**src/rtl/fetch_pkg.sv**
```systemverilog
// Shared fetch-stage definitions: sequencer state encodings and the default
// address/instruction widths and reset PC used by mod_fetch_ctrl.
package fetch_pkg;

  localparam int          FETCH_ADDR_W   = 32;
  localparam int          FETCH_INSTR_W  = 32;
  localparam logic [31:0] FETCH_RESET_PC = 32'h0000_0000;

  typedef enum logic [1:0] {
    S_IDLE = 2'd0,
    S_REQ  = 2'd1,
    S_HOLD = 2'd2
  } fetch_state_e;

endpackage

```
**src/rtl/mod_fetch_ctrl_if.sv**
```systemverilog
// Instruction-memory port of the fetch stage: request/address out, ack/data back.
interface mod_fetch_ctrl_if #(
  parameter int ADDR_W  = 32,
  parameter int INSTR_W = 32
);

  // imem_req is held high with a fixed imem_addr until the cycle imem_ack is
  // seen; that cycle completes the access and imem_rdata is valid only then.
  logic               imem_req;
  logic [ADDR_W-1:0]  imem_addr;
  logic               imem_ack;
  logic [INSTR_W-1:0] imem_rdata;

  modport master (
    output imem_req,
    output imem_addr,
    input  imem_ack,
    input  imem_rdata
  );

  modport slave (
    input  imem_req,
    input  imem_addr,
    output imem_ack,
    output imem_rdata
  );

endinterface

```
**src/rtl/mod_fetch_ctrl.sv**
```systemverilog
// Fetch-stage sequencer: owns the PC, drives the PC mux select, runs the imem
// req/ack handshake and presents instructions to decode under stall.
module mod_fetch_ctrl
  import fetch_pkg::*;
#(
  parameter int                ADDR_W   = FETCH_ADDR_W,
  parameter int                INSTR_W  = FETCH_INSTR_W,
  parameter logic [ADDR_W-1:0] RESET_PC = ADDR_W'(FETCH_RESET_PC)
) (
  input  logic               clk,
  input  logic               rst_n,
  input  logic               branch_taken,
  input  logic [ADDR_W-1:0]  branch_target,
  input  logic               stall,
  input  logic [ADDR_W-1:0]  next_address,
  output logic               pc_sel,
  output logic [ADDR_W-1:0]  pc_plus_4,
  output logic [ADDR_W-1:0]  branch_address,
  mod_fetch_ctrl_if.master   imem,
  output logic               if_valid,
  output logic [INSTR_W-1:0] instr,
  output logic [ADDR_W-1:0]  if_pc,
  output fetch_state_e       dbg_state
);

  // Decode consumes instr on a cycle where if_valid && !stall.

  fetch_state_e       state, state_n;
  logic [ADDR_W-1:0]  pc, pc_n;
  logic               redir_pend, redir_pend_n;
  logic [ADDR_W-1:0]  redir_addr, redir_addr_n;
  logic [INSTR_W-1:0] instr_q, instr_n;
  logic [ADDR_W-1:0]  if_pc_q, if_pc_n;
  logic [ADDR_W-1:0]  target_aligned;
  logic               redirect_now;
  logic               req;

  assign target_aligned = branch_target & ~ADDR_W'(3);
  assign redirect_now   = redir_pend | branch_taken;
  assign pc_plus_4      = pc + ADDR_W'(4);

  // Forced to zero during reset so the mux sees a quiet input.
  assign branch_address = !rst_n     ? '0 :
                          redir_pend ? redir_addr : target_aligned;

  assign imem.imem_req  = req;
  assign imem.imem_addr = pc;
  assign dbg_state      = state;

  always_ff @(posedge clk or negedge rst_n) begin
    if (!rst_n) begin
      state      <= S_IDLE;
      pc         <= RESET_PC;
      redir_pend <= 1'b0;
      redir_addr <= '0;
      instr_q    <= '0;
      if_pc_q    <= '0;
    end else begin
      state      <= state_n;
      pc         <= pc_n;
      redir_pend <= redir_pend_n;
      redir_addr <= redir_addr_n;
      instr_q    <= instr_n;
      if_pc_q    <= if_pc_n;
    end
  end

  always_comb begin
    state_n      = state;
    pc_n         = pc;
    redir_pend_n = redir_pend;
    redir_addr_n = redir_addr;
    instr_n      = instr_q;
    if_pc_n      = if_pc_q;
    req          = 1'b0;
    pc_sel       = 1'b0;
    if_valid     = 1'b0;
    instr        = instr_q;
    if_pc        = if_pc_q;

    case (state)
      S_IDLE: begin
        state_n = S_REQ;
      end

      S_REQ: begin
        req = 1'b1;
        if (imem.imem_ack) begin
          if (redirect_now) begin
            // Returning word belongs to the squashed path; drop it.
            pc_sel       = 1'b1;
            pc_n         = next_address;
            redir_pend_n = 1'b0;
          end else begin
            if_valid = 1'b1;
            instr    = imem.imem_rdata;
            if_pc    = pc;
            instr_n  = imem.imem_rdata;
            if_pc_n  = pc;
            if (stall) begin
              state_n = S_HOLD;
            end else begin
              pc_n = next_address;
            end
          end
        end else if (branch_taken) begin
          // Address must stay stable until ack, so park the redirect.
          redir_pend_n = 1'b1;
          redir_addr_n = target_aligned;
        end
      end

      S_HOLD: begin
        if_valid = 1'b1;
        if (branch_taken) begin
          pc_sel  = 1'b1;
          pc_n    = target_aligned;
          state_n = S_REQ;
        end else if (!stall) begin
          pc_n    = pc_plus_4;
          state_n = S_REQ;
        end
      end

      default: begin
        state_n = S_IDLE;
      end
    endcase
  end

endmodule

```
**src/flat_wrapper.sv**
```systemverilog
// flat-port wrapper written by rule: the top's interface ports become plain ports
module mod_fetch_ctrl_flat import fetch_pkg::*;
#(
  parameter int                ADDR_W   = FETCH_ADDR_W,
  parameter int                INSTR_W  = FETCH_INSTR_W,
  parameter logic [ADDR_W-1:0] RESET_PC = ADDR_W'(FETCH_RESET_PC)
)
  (clk, rst_n, branch_taken, branch_target, stall, next_address, pc_sel, pc_plus_4, branch_address, if_valid, instr, if_pc, dbg_state, imem_imem_req, imem_imem_addr, imem_imem_ack, imem_imem_rdata);
  mod_fetch_ctrl_if #(.ADDR_W(ADDR_W), .INSTR_W(INSTR_W)) imem_i ();
  input  logic clk;
  input  logic rst_n;
  input  logic branch_taken;
  input  logic [ADDR_W-1:0] branch_target;
  input  logic stall;
  input  logic [ADDR_W-1:0] next_address;
  output logic pc_sel;
  output logic [ADDR_W-1:0] pc_plus_4;
  output logic [ADDR_W-1:0] branch_address;
  output logic if_valid;
  output logic [INSTR_W-1:0] instr;
  output logic [ADDR_W-1:0] if_pc;
  output fetch_state_e dbg_state;
  output wire logic [$bits(imem_i.imem_req)-1:0] imem_imem_req;
  output wire logic [$bits(imem_i.imem_addr)-1:0] imem_imem_addr;
  input wire logic [$bits(imem_i.imem_ack)-1:0] imem_imem_ack;
  input wire logic [$bits(imem_i.imem_rdata)-1:0] imem_imem_rdata;
  assign imem_imem_req = imem_i.imem_req;
  assign imem_imem_addr = imem_i.imem_addr;
  assign imem_i.imem_ack = imem_imem_ack;
  assign imem_i.imem_rdata = imem_imem_rdata;
  mod_fetch_ctrl #(.ADDR_W(ADDR_W), .INSTR_W(INSTR_W), .RESET_PC(RESET_PC)) u_core (.clk(clk), .rst_n(rst_n), .branch_taken(branch_taken), .branch_target(branch_target), .stall(stall), .next_address(next_address), .pc_sel(pc_sel), .pc_plus_4(pc_plus_4), .branch_address(branch_address), .imem(imem_i), .if_valid(if_valid), .instr(instr), .if_pc(if_pc), .dbg_state(dbg_state));
endmodule
```
**config.mk**
```make
export PLATFORM = ihp-sg13g2
export DESIGN_NAME = mod_fetch_ctrl_flat
export DESIGN_NICKNAME = d
export VERILOG_FILES = /design/src/rtl/fetch_pkg.sv /design/src/rtl/mod_fetch_ctrl_if.sv /design/src/rtl/mod_fetch_ctrl.sv /design/src/flat_wrapper.sv
export SDC_FILE = /design/constraint.sdc
export NUM_CORES = 1
export LEC_CHECK = 0
export BUFFER_PORTS_ARGS = -buffer_cell sg13g2_buf_4
export CAP_MARGIN = 0
export CORE_MARGIN = 20
export CORE_UTILIZATION = 31
export DETAILED_ROUTE_END_ITERATION = 8
export PLACE_DENSITY = 0.55
export SETUP_SLACK_MARGIN = 0.05
export SLEW_MARGIN = 20
export SYNTH_ARGS = -nofsm -noshare
export SYNTH_HDL_FRONTEND = slang
export SYNTH_SLANG_ARGS = --single-unit
```
**constraint.sdc**
```tcl
create_clock -name clk -period 1.6 [get_ports clk]
set_input_delay 0.16 -clock clk [delete_from_list [all_inputs] [get_ports clk]]
set_output_delay 0.16 -clock clk [all_outputs]
set_load 0.03 [all_outputs]
```
==> results by group, run 1 <==
Run status
  – Status: finished with violations
  – Failing checks: fanout limit, setup timing

Setup path
  – Critical Path AT: 1590 ps
  – Reg2reg end: u_core.dbg_state[0]$_DFFE_PN0P_
  – Reg2Reg Depth: 17
  – Worst Path Buf+Inv: 3
  – CP max FO: 7
  – Type of origin of the critical path: register
  – Crit Path Class: reg2out
  – Worst Path Required: 1440 ps
  – Slowest CP cell: nand4_1
  – Reg2Reg Setup Slack: 110 ps
  – Crit path capture type: output port
  – RR Startpoint: u_core.redir_pend$_DFFE_PN0P_
  – Cell breakdown of the critical path: nand4_1, buf_4, nor2_2, nand4_1, buf_2, xnor2_1, buf_4
  – Crit path largest cell delay: 240 ps
  – Crit-path leading delay family: simple AND/OR/NAND/NOR gates

Pwr
  – Power Total: 15100 uW
  – Internal: 11100 uW
  – Combinational power share: 32.6%
  – Sequential Power Share: 39.4%
  – Sw power: 3950 uW
  – Pwr/cell area: 726 mW/mm2
  – Clock Power Share: 28.0%
  – Worst VDD drop: 24600 uV
  – Leakage: 1.39 uW
  – Switch share: 26.2%

Logic synthesis
  – Synth warnings: 1
  – Avg Inst Size Synth: 18.8 um2
  – Post-synth top cells: dfrbpq_1 (129), mux2_1 (122), buf_1 (62)
  – Count leader, synth: dfrbpq_1
  – Synthesized netlist cell count: 667
  – Distinct cells, synth: 28
  – Primary FF master, synth: dfrbpq_1
  – Sequential fraction of the synthesis area: 50.3%
  – Mapped Area: 0.0126 mm2
  – Synth area leaders: dfrbpq_1 (50%), mux2_1 (18%), buf_1 (3.6%), and2_1 (3.1%), o21ai_1 (3.1%)
  – FF+latch count, synth: 129
  – Area leader, netlist: dfrbpq_1
  – Share of the synthesized area in the top cell type: 50.3%

Hold path
  – Hold Path Class: in2reg
  – Worst Hold Endpoint: u_core.dbg_state[1]$_DFFE_PN0P_
  – HP Start: stall
  – WHS Path Cells: 3

Drt
  – Routed vias/inst: 5.59
  – Total wire length: 38100 um
  – Via count: 6570
  – DRT iter0 DRCs: 261
  – Drt first pass iters: 4
  – Final ANT Viol Nets: 0
  – # DRC: 0
  – Per-cell routed wire length: 32.4 um

Clocking
  – Clock sinks: 129
  – Worst-path clk slew: 20 ps
  – CTS tree: built
  – Clock Root Buffer: buf_8
  – Max clock buf depth: 3
  – H-tree Lvls: 5
  – Cts bufs inserted: 49
  – Clock Latency Late Sink: 380 ps

Placement
  – Placed Cells: 979
  – Final RePlAce weighted congestion: 0.565
  – DP HPWL: 29300 um
  – Dpl ws: 63.3 ps
  – IO buf count: 261

Timing
  – PnR worst setup slack: -154 ps
  – F_max: 570 MHz
  – Crit share post-route: 110%
  – Final setup fails: 20
  – Hold Vio Cnt, Final: 0
  – Clock Skew: 18.1 ps
  – Slew @ Worst Pin: 253 ps
  – Final slew viol count: 0
  – Tmin final: 1750 ps
  – Slew HR: 89.9%
  – Pins over their fanout limit: 1
  – RSZ-0062 raised after global routing: true

Floorplan
  – Initial core utilization: 31.8%
  – I/O pins: 266
  – Die Wd: 241 um
  – Die H: 241 um
  – Row cnt: 52
  – Die footprint: 0.0583 mm2
  – Core region area: 0.0395 mm2
  – Tap cells: 0

Global route
  – Total gr overflow: 0
  – First-pass GRT wire length: 54000 um
  – Vias in the first global route: 6925
  – Largest net degree at the start of global routing: 17
  – GRT Util Overall: 8.31%
  – Initial antenna violation count: 0

Cells and area
  – Fin cells: 1175
  – Nets: 1274
  – Share of layout cells above drive strength 1: 33.4%
  – N_diodes: 0
  – Final Core Density: 52.4%
  – Area delta synth->final: 64.9%

Job
  – Max Cap Viol: 0
-- power groups by stage --
stage	combinational, uW	clock (uW)	sequential [uW]
detailed placement	4320	0	5960
CTS	4500	4260	5940
floorplan	2210	0	6030
global placement	4320	0	5950
global route	5210	4430	6000
finish	4910	4220	5930
-- metal layers --
metal   wire [um]  GRT usage, %  part of all wire, %  vias to the layer above
Metal1          -             -                    -                     3463
Metal2      19200          19.5                   50                     3012
Metal3      18000          14.2                   47                       95
Metal4        879        0.0525                  2.3                        0
Metal5          0             0                    0                        -
-- stage by stage --
step / TNS (ps) / hold WS [ps] / cell area, um2
after global placement: 0 / 308 / 16800
final: -1760 / 9.79 / 20700
after CTS: -2630 / 0.920 / 19800
after global routing: -5230 / 6.64 / 20700
after floorplan: 0 / 239 / 12600
after detailed placement: 0 / 311 / 16800
-- timing repair --
item,4_1_cts,5_1_grt
hold buffers,65,0
hold endpoints to repair,65,0
gates resized for setup,42,65
gates cloned,0,0
setup buffers,26,53
setup endpoints to repair,100,94
pin swaps,9,12
-- worst min-delay path: cells and delay by family --
kind                   cells  cell delay, ps
buffers and inverters      1              80
AO/OA/AOI/OAI              1              40
AND/OR/NAND/NOR            1              50
-- cells in the final DEF (no fill, tap or decap), types with 3 or more instances in the layout --
| cell | Yosys | routed |
|---|---|---|
| a21o_1 | 13 | 13 |
| o21ai_1 | 43 | 43 |
| nor2b_2 | 0 | 3 |
| nor4_2 | 2 | 4 |
| a221oi_1 | 18 | 18 |
| xnor2_1 | 12 | 12 |
| buf_1 | 62 | 156 |
| nand2_2 | 0 | 3 |
| nor3_1 | 7 | 5 |
| buf_2 | 12 | 29 |
| nor2_1 | 33 | 30 |
| xor2_1 | 17 | 17 |
| or4_1 | 6 | 6 |
| nor2_2 | 0 | 3 |
| buf_8 | 0 | 75 |
| and4_1 | 4 | 4 |
| nand3_1 | 19 | 19 |
| inv_1 | 11 | 12 |
| nand2_1 | 28 | 25 |
| a21oi_1 | 21 | 21 |
| nand2b_1 | 6 | 5 |
| and2_1 | 43 | 41 |
| buf_4 | 2 | 235 |
| nand4_1 | 21 | 21 |
| dfrbpq_2 | 0 | 11 |
| dfrbpq_1 | 129 | 118 |
| mux2_1 | 122 | 120 |
| a22oi_1 | 5 | 5 |
| buf_16 | 0 | 22 |
| and3_1 | 21 | 21 |
| dlygate4sd3_1 | 0 | 65 |
-- area by class of cell --
| class | instances | area (um2) |
|---|---|---|
| tie | 2 | 14.5 |
| fill | 2133 | 18800 |
| timing repair buffer | 530 | 7110 |
| clock inverter | 1 | 5.44 |
| multi-input combinational | 450 | 5680 |
| clock buffer | 52 | 1530 |
| sequential | 129 | 6340 |
| inverter | 11 | 59.9 |
-- flip-flops by register name (all words and copies together) (netlist names) --
| register | cells |
|---|---|
| u_core.redir_pend | 1 |
| u_core.redir_addr | 30 |
| u_core.if_pc_q | 32 |
| u_core.dbg_state | 2 |
| u_core.imem.imem_addr | 32 |
| u_core.instr_q | 32 |
-- kinds of logic after synthesis --
| family | after synthesis | share of synthesized area (%) |
|---|---|---|
| compound gates | 100 | 8.44 |
| other cells | 1 | 0.0577 |
| xor+xnor | 29 | 3.35 |
| flops | 129 | 50.3 |
| buf+inv | 87 | 5.15 |
| simple gates | 199 | 15.1 |
| mux | 122 | 17.6 |
-- worst max path at each step --
stage / start / to / depth (start not counted)
5_1_grt: u_core.imem.imem_addr[13]$_DFFE_PN0P_ / pc_plus_4[30] / 8
4_1_cts: u_core.imem.imem_addr[14]$_DFFE_PN0P_ / pc_plus_4[31] / 8
3_5_place_dp: u_core.imem.imem_addr[10]$_DFFE_PN0P_ / pc_plus_4[22] / 6
2_1_floorplan: u_core.imem.imem_addr[9]$_DFFE_PN0P_ / pc_plus_4[31] / 8
3_3_place_gp: u_core.imem.imem_addr[10]$_DFFE_PN0P_ / pc_plus_4[19] / 6
6_report: u_core.imem.imem_addr[15]$_DFFE_PN0P_ / pc_plus_4[30] / 7
No activity file was read; power rests on OpenSTA's default activity.
==> run 2: changes to the inputs <==
--- a/config.mk
+++ b/config.mk
@@ -11,7 +11,7 @@
 export CORE_UTILIZATION = 31
 export DETAILED_ROUTE_END_ITERATION = 8
 export PLACE_DENSITY = 0.55
-export SETUP_SLACK_MARGIN = 0.05
+export SKIP_LAST_GASP = 1
 export SLEW_MARGIN = 20
 export SYNTH_ARGS = -nofsm -noshare
 export SYNTH_HDL_FRONTEND = slang
==> constraint.sdc (replaced) <==
create_clock -name clk -period 1.95 [get_ports clk]
set_input_delay 0.195 -clock clk [delete_from_list [all_inputs] [get_ports clk]]
set_output_delay 0.195 -clock clk [all_outputs]
set_load 0.03 [all_outputs]
==> run 2 against run 1 <==
Effect of this change: the flow finishes with violations (fanout limit); cell area fell by 8.6%; power fell by 21%; combinational power decreased by 29%; via count down 5.4%; clock power shrank 18%; sequential share of layout area increased by 2.8 points; global-route usage fell by 0.26 points; register-to-register slack better by 400 ps; cell count is 9.4% lower; wire length fell by 4.4%; die area stayed put.
==> results by group, run 2 (same netlist as run 1, synthesis figures left out) <==
Run status
  – Status: finished with violations
  – Failing checks: fanout limit

Cells and area
  – Commonest cells after routing, fill and taps aside: buf_4 (269), dfrbpq_1 (124), mux2_1 (122), buf_1 (104)
  – Reg area: 0.00633 mm2
  – Share of layout cells above drive strength 1: 33.0%
  – Fin cells: 1065
  – Area delta synth->final: 50.7%
  – Nets: 1167
  – Commonest non-fill, non-tap cell in the layout: buf_4
  – N_diodes: 0
  – Fillers: 2267
  – Area of the multi-input gates: 0.00563 mm2

Timing
  – Slew HR: 80.1%
  – Pins over their fanout limit: 1
  – Final slew viol count: 0
  – F_max: 539 MHz
  – PnR worst setup slack: 93.4 ps
  – RSZ-0062 raised after global routing: true
  – Final setup fails: 0
  – Hold Vio Cnt, Final: 0
  – Crit share post-route: 95.2%
  – Tmin final: 1860 ps
  – Clock Skew: 17.0 ps
  – Slew @ Worst Pin: 498 ps

Setup path
  – Cell mode on critical path: buf_4
  – Crit-path leading delay family: buffers and inverters
  – Critical Path AT: 1660 ps
  – Reg2Reg Depth: 7
  – RR Startpoint: u_core.dbg_state[1]$_DFFE_PN0P_
  – Slowest CP cell: dfrbpq_1
  – Type of origin of the critical path: register
  – Cell breakdown of the critical path: nand3_1, buf_4, nor4_2, buf_4, buf_2, and2_1, xor2_1, buf_4
  – Crit Path Class: reg2out
  – Reg2Reg Setup Slack: 510 ps
  – Reg2reg end: u_core.imem.imem_addr[24]$_DFFE_PN0P_
  – Worst Path Required: 1750 ps
  – Crit path largest cell delay: 280 ps
  – Worst Path Buf+Inv: 4
  – Crit path capture type: output port
  – CP max FO: 7

Drt
  – Metal3 wire length: 18200 um
  – Routed vias/inst: 5.83
  – Final ANT Viol Nets: 0
  – Per-cell routed wire length: 34.2 um
  – Total wire length: 36400 um
  – Drt first pass iters: 4
  – # DRC: 0
  – Via count: 6214
  – Metal2 Wirelength: 17900 um
  – Metal4 wire len: 331 um
  – DRT iter0 DRCs: 226

Hold path
  – Hold Path Class: in2reg
  – WHS Path Cells: 3
  – Worst Hold Endpoint: u_core.dbg_state[1]$_DFFE_PN0P_
  – HP Start: stall

Floorplan
  – Die H: 241 um
  – Tap cells: 0
  – Row cnt: 52
  – Die footprint: 0.0583 mm2
  – I/O pins: 266
  – Initial core utilization: 31.8%
  – Core region area: 0.0395 mm2
  – Die Wd: 241 um

Global route
  – GRT Util Overall: 8.05%
  – Vias in the first global route: 6545
  – Total gr overflow: 0
  – Largest net degree at the start of global routing: 17
  – First-pass GRT wire length: 51900 um
  – Initial antenna violation count: 0

Placement
  – Placed Cells: 965
  – Final RePlAce weighted congestion: 0.564
  – IO buf count: 261
  – DP HPWL: 29200 um
  – Dpl ws: 241 ps

Clocking
  – Clock Latency Late Sink: 380 ps
  – Cts bufs inserted: 49
  – CTS tree: built
  – H-tree Lvls: 5
  – Max clock buf depth: 3
  – Clock Root Buffer: buf_8
  – Clock sinks: 129
  – Worst-path clk slew: 30 ps

Pwr
  – Pwr/cell area: 626 mW/mm2
  – Worst VDD drop: 13500 uV
  – Leakage: 1.46 uW

Job
  – Max Cap Viol: 0
-- run 2: where the power goes --
part | internal [uW] | switching [uW]
clock | 2430 | 1020
sequential | 4650 | 257
combinational | 1650 | 1860
-- run 2: worst max path at each step --
stage,end,depth (start not counted),slack (ps),from
floorplan,if_pc[0],7,280,u_core.dbg_state[1]$_DFFE_PN0P_
CTS,pc_plus_4[18],7,2,u_core.imem.imem_addr[14]$_DFFE_PN0P_
global route,pc_plus_4[22],7,-6,u_core.imem.imem_addr[16]$_DFFE_PN0P_
global placement,pc_plus_4[21],7,270,u_core.imem.imem_addr[7]$_DFFE_PN0P_
detailed placement,pc_plus_4[18],5,240,u_core.imem.imem_addr[7]$_DFFE_PN0P_
finish,pc_plus_4[21],8,90,u_core.imem.imem_addr[4]$_DFFE_PN0P_
-- run 2: cell type report --
class	count	area share (%)
Timing Repair Buffer	423	28.5
Clock buffer	49	7.94
Clock inverter	1	0.0287
Sequential cell	129	33.4
Inverter	11	0.316
Tie cell	2	0.0766
Multi-Input combinational cell	450	29.7
-- run 2: tightest hold or removal path, stage by stage --
cell,delay (ps)
buf_4,70
nand2b_1,50
a21oi_1,30
-- run 2: repair_timing --
action,in CTS,in global routing
hold endpoints to repair,3,27
setup endpoints to repair,64,81
pin swaps,5,5
hold buffers,3,27
setup buffers,6,14
resized for setup,9,19
-- run 2: metrics by stage --
stage	setup TNS (ps)	util [%]	cell area [um2]	hold WS [ps]	power (uW)
finish	0	47.9	18900	16.6	11900
global route	-11.2	47.9	18900	0.759	12300
CTS	0	46.3	18300	2.52	11900
detailed placement	0	42.1	16600	310	8380
global placement	0	42.1	16600	308	8380
floorplan	0	-	12600	274	6740
-- run 2: routing by layer --
metal	up-vias	track usage, %	share of wire (%)
Metal1	3249	-	-
Metal2	2906	18.2	49
Metal3	59	14.3	50
Metal4	0	0.0600	0.91
Metal5	-	0	0
==> run 3: changes to the inputs <==
--- a/config.mk
+++ b/config.mk
@@ -8,9 +8,9 @@
 export BUFFER_PORTS_ARGS = -buffer_cell sg13g2_buf_4
 export CAP_MARGIN = 0
 export CORE_MARGIN = 20
-export CORE_UTILIZATION = 31
+export CORE_UTILIZATION = 52
 export DETAILED_ROUTE_END_ITERATION = 8
-export PLACE_DENSITY = 0.55
+export PLACE_DENSITY = 0.85
 export SKIP_LAST_GASP = 1
 export SLEW_MARGIN = 20
 export SYNTH_ARGS = -nofsm -noshare
==> run 3 against run 2 <==
Effect of this change: the flow still finishes with violations (fanout limit); maximum frequency shrank 1.7%; clock power about the same; count of clock-buffer cells in the layout unchanged; cell area shrank 2.6%; cell count down 2.9%; power rose by 0.42%; register-to-register slack worse by 120 ps; non-clock buffer count decreased by 31; sequential share of layout area grew 0.93 points; critical path depth fell by 1; critical endpoint is now pc_plus_4[28].
==> results by group, run 3 (same netlist as run 1, synthesis figures left out) <==
Setup path
  – Type of origin of the critical path: register
  – Critical Path AT: 1690 ps
  – Reg2Reg Depth: 7
  – CP max FO: 7
  – RR Startpoint: u_core.dbg_state[1]$_DFFE_PN0P_
  – Worst Path Required: 1750 ps
  – Crit path capture type: output port
  – Reg2reg end: u_core.imem.imem_addr[24]$_DFFE_PN0P_
  – Reg2Reg Setup Slack: 390 ps
  – Crit Path Class: reg2out

Clocking
  – Cts bufs inserted: 49
  – Max clock buf depth: 3
  – Clock Latency Late Sink: 370 ps
  – Clock sinks: 129
  – Worst-path clk slew: 20 ps
  – H-tree Lvls: 5
  – CTS tree: built
  – Clock Root Buffer: buf_8

Hold path
  – WHS Path Cells: 3
  – HP Start: stall
  – Worst Hold Endpoint: u_core.dbg_state[1]$_DFFE_PN0P_
  – Hold Path Class: in2reg

Floorplan
  – Core region area: 0.0234 mm2
  – I/O pins: 266
  – Die footprint: 0.0382 mm2
  – Die H: 195 um
  – Initial core utilization: 53.6%
  – Row cnt: 40
  – Die Wd: 195 um
  – Tap cells: 0

Placement
  – Final RePlAce weighted congestion: 0.668
  – Placed Cells: 960
  – Post-Place Cell Area: 0.0166 mm2
  – IO buf count: 261
  – DP HPWL: 28100 um

Drt
  – Drt first pass iters: 4
  – Final ANT Viol Nets: 0
  – Total wire length: 36500 um
  – Per-cell routed wire length: 35.3 um
  – DRT iter0 DRCs: 509
  – Routed vias/inst: 6.38
  – Via count: 6596
  – # DRC: 0

Timing
  – Final setup fails: 0
  – Pins over their fanout limit: 1
  – Slew HR: 84.1%
  – Hold Vio Cnt, Final: 0
  – Hold_ws: 23.6 ps
  – Crit share post-route: 96.8%
  – F_max: 530 MHz
  – Slew @ Worst Pin: 399 ps
  – Final slew viol count: 0
  – Clock Skew: 8.14 ps
  – Total negative slack: 0 ps
  – Tmin final: 1890 ps

Job
  – Max Cap Viol: 0

Cells and area
  – Post-route cell area: 0.0184 mm2
  – Share of layout cells above drive strength 1: 33.8%
  – Area delta synth->final: 46.7%
  – Commonest non-fill, non-tap cell in the layout: buf_4
  – Final Core Density: 78.7%
  – Fin cells: 1034
  – Nets: 1136
  – N_diodes: 0
  – Commonest cells after routing, fill and taps aside: buf_4 (268), mux2_1 (122), dfrbpq_1 (122), buf_1 (104)

Pwr
  – Pwr/cell area: 646 mW/mm2
  – Worst VDD drop: 14500 uV
  – Leakage: 0.506 uW

Global route
  – Total gr overflow: 0
  – GRT Util Overall: 12.4%
  – Largest net degree at the start of global routing: 17
  – First-pass GRT wire length: 53300 um
  – Initial antenna violation count: 0
  – Vias in the first global route: 6586

Run status
  – Status: finished with violations
  – Failing checks: fanout limit
run 3: how the worst max path moves through the flow:
stage / start / depth (start not counted) / slack (ps) / to
floorplan: u_core.dbg_state[1]$_DFFE_PN0P_ / 7 / 280 / if_pc[0]
global placement: u_core.imem.imem_addr[14]$_DFFE_PN0P_ / 7 / 260 / pc_plus_4[31]
detailed placement: u_core.imem.imem_addr[14]$_DFFE_PN0P_ / 7 / 240 / pc_plus_4[30]
CTS: u_core.dbg_state[0]$_DFFE_PN0P_ / 8 / 3 / instr[12]
global route: u_core.imem.imem_addr[9]$_DFFE_PN0P_ / 7 / -30 / pc_plus_4[28]
finish: u_core.imem.imem_addr[7]$_DFFE_PN0P_ / 7 / 60 / pc_plus_4[28]
run 3: repair_timing:
item / 4_1_cts / 5_1_grt
resized for setup: 8 / 18
hold buffers: 3 / 1
setup buffers: 6 / 14
endpoints found under the hold margin: 3 / 1
setup endpoints to repair: 51 / 61
pin swaps: 4 / 6
run 3: area by class of cell:
class                   instances  area [um2]
clock buffers                  49        1500
clock inverters                 1        5.44
fillers                       868        5000
inverters                      11        59.9
multi-input cells             450        5630
flip-flops and latches        129        6330
tie cells                       2        14.5
repair buffers                392        4900
run 3: stage by stage:
stage	setup WS (ps)	power, uW
global route	-26.4	12300
floorplan	282	6740
detailed placement	241	8390
global placement	259	8310
CTS	2.81	11900
finish	61.6	11900
run 3: routing by layer:
metal   global-route usage [%]  share of wire (%)  routed length, um
Metal5                       0              0.027                 10
Metal4                   0.370                4.3               1570
Metal3                    19.7                 45              16500
Metal2                    30.9                 51              18500
run 3: worst max-delay path: stages (launching register included):
cell and delay (ps):
dfrbpq_2 220, nand4_1 130, buf_4 120, nor4_2 170
buf_4 160, nand4_1 250, xnor2_1 140, buf_4 140
run 3: power by group:
group / internal (uW) / switching (uW)
combinational: 1610 / 1910
clock: 2430 / 1010
sequential: 4650 / 302
total: 8690 / 3230
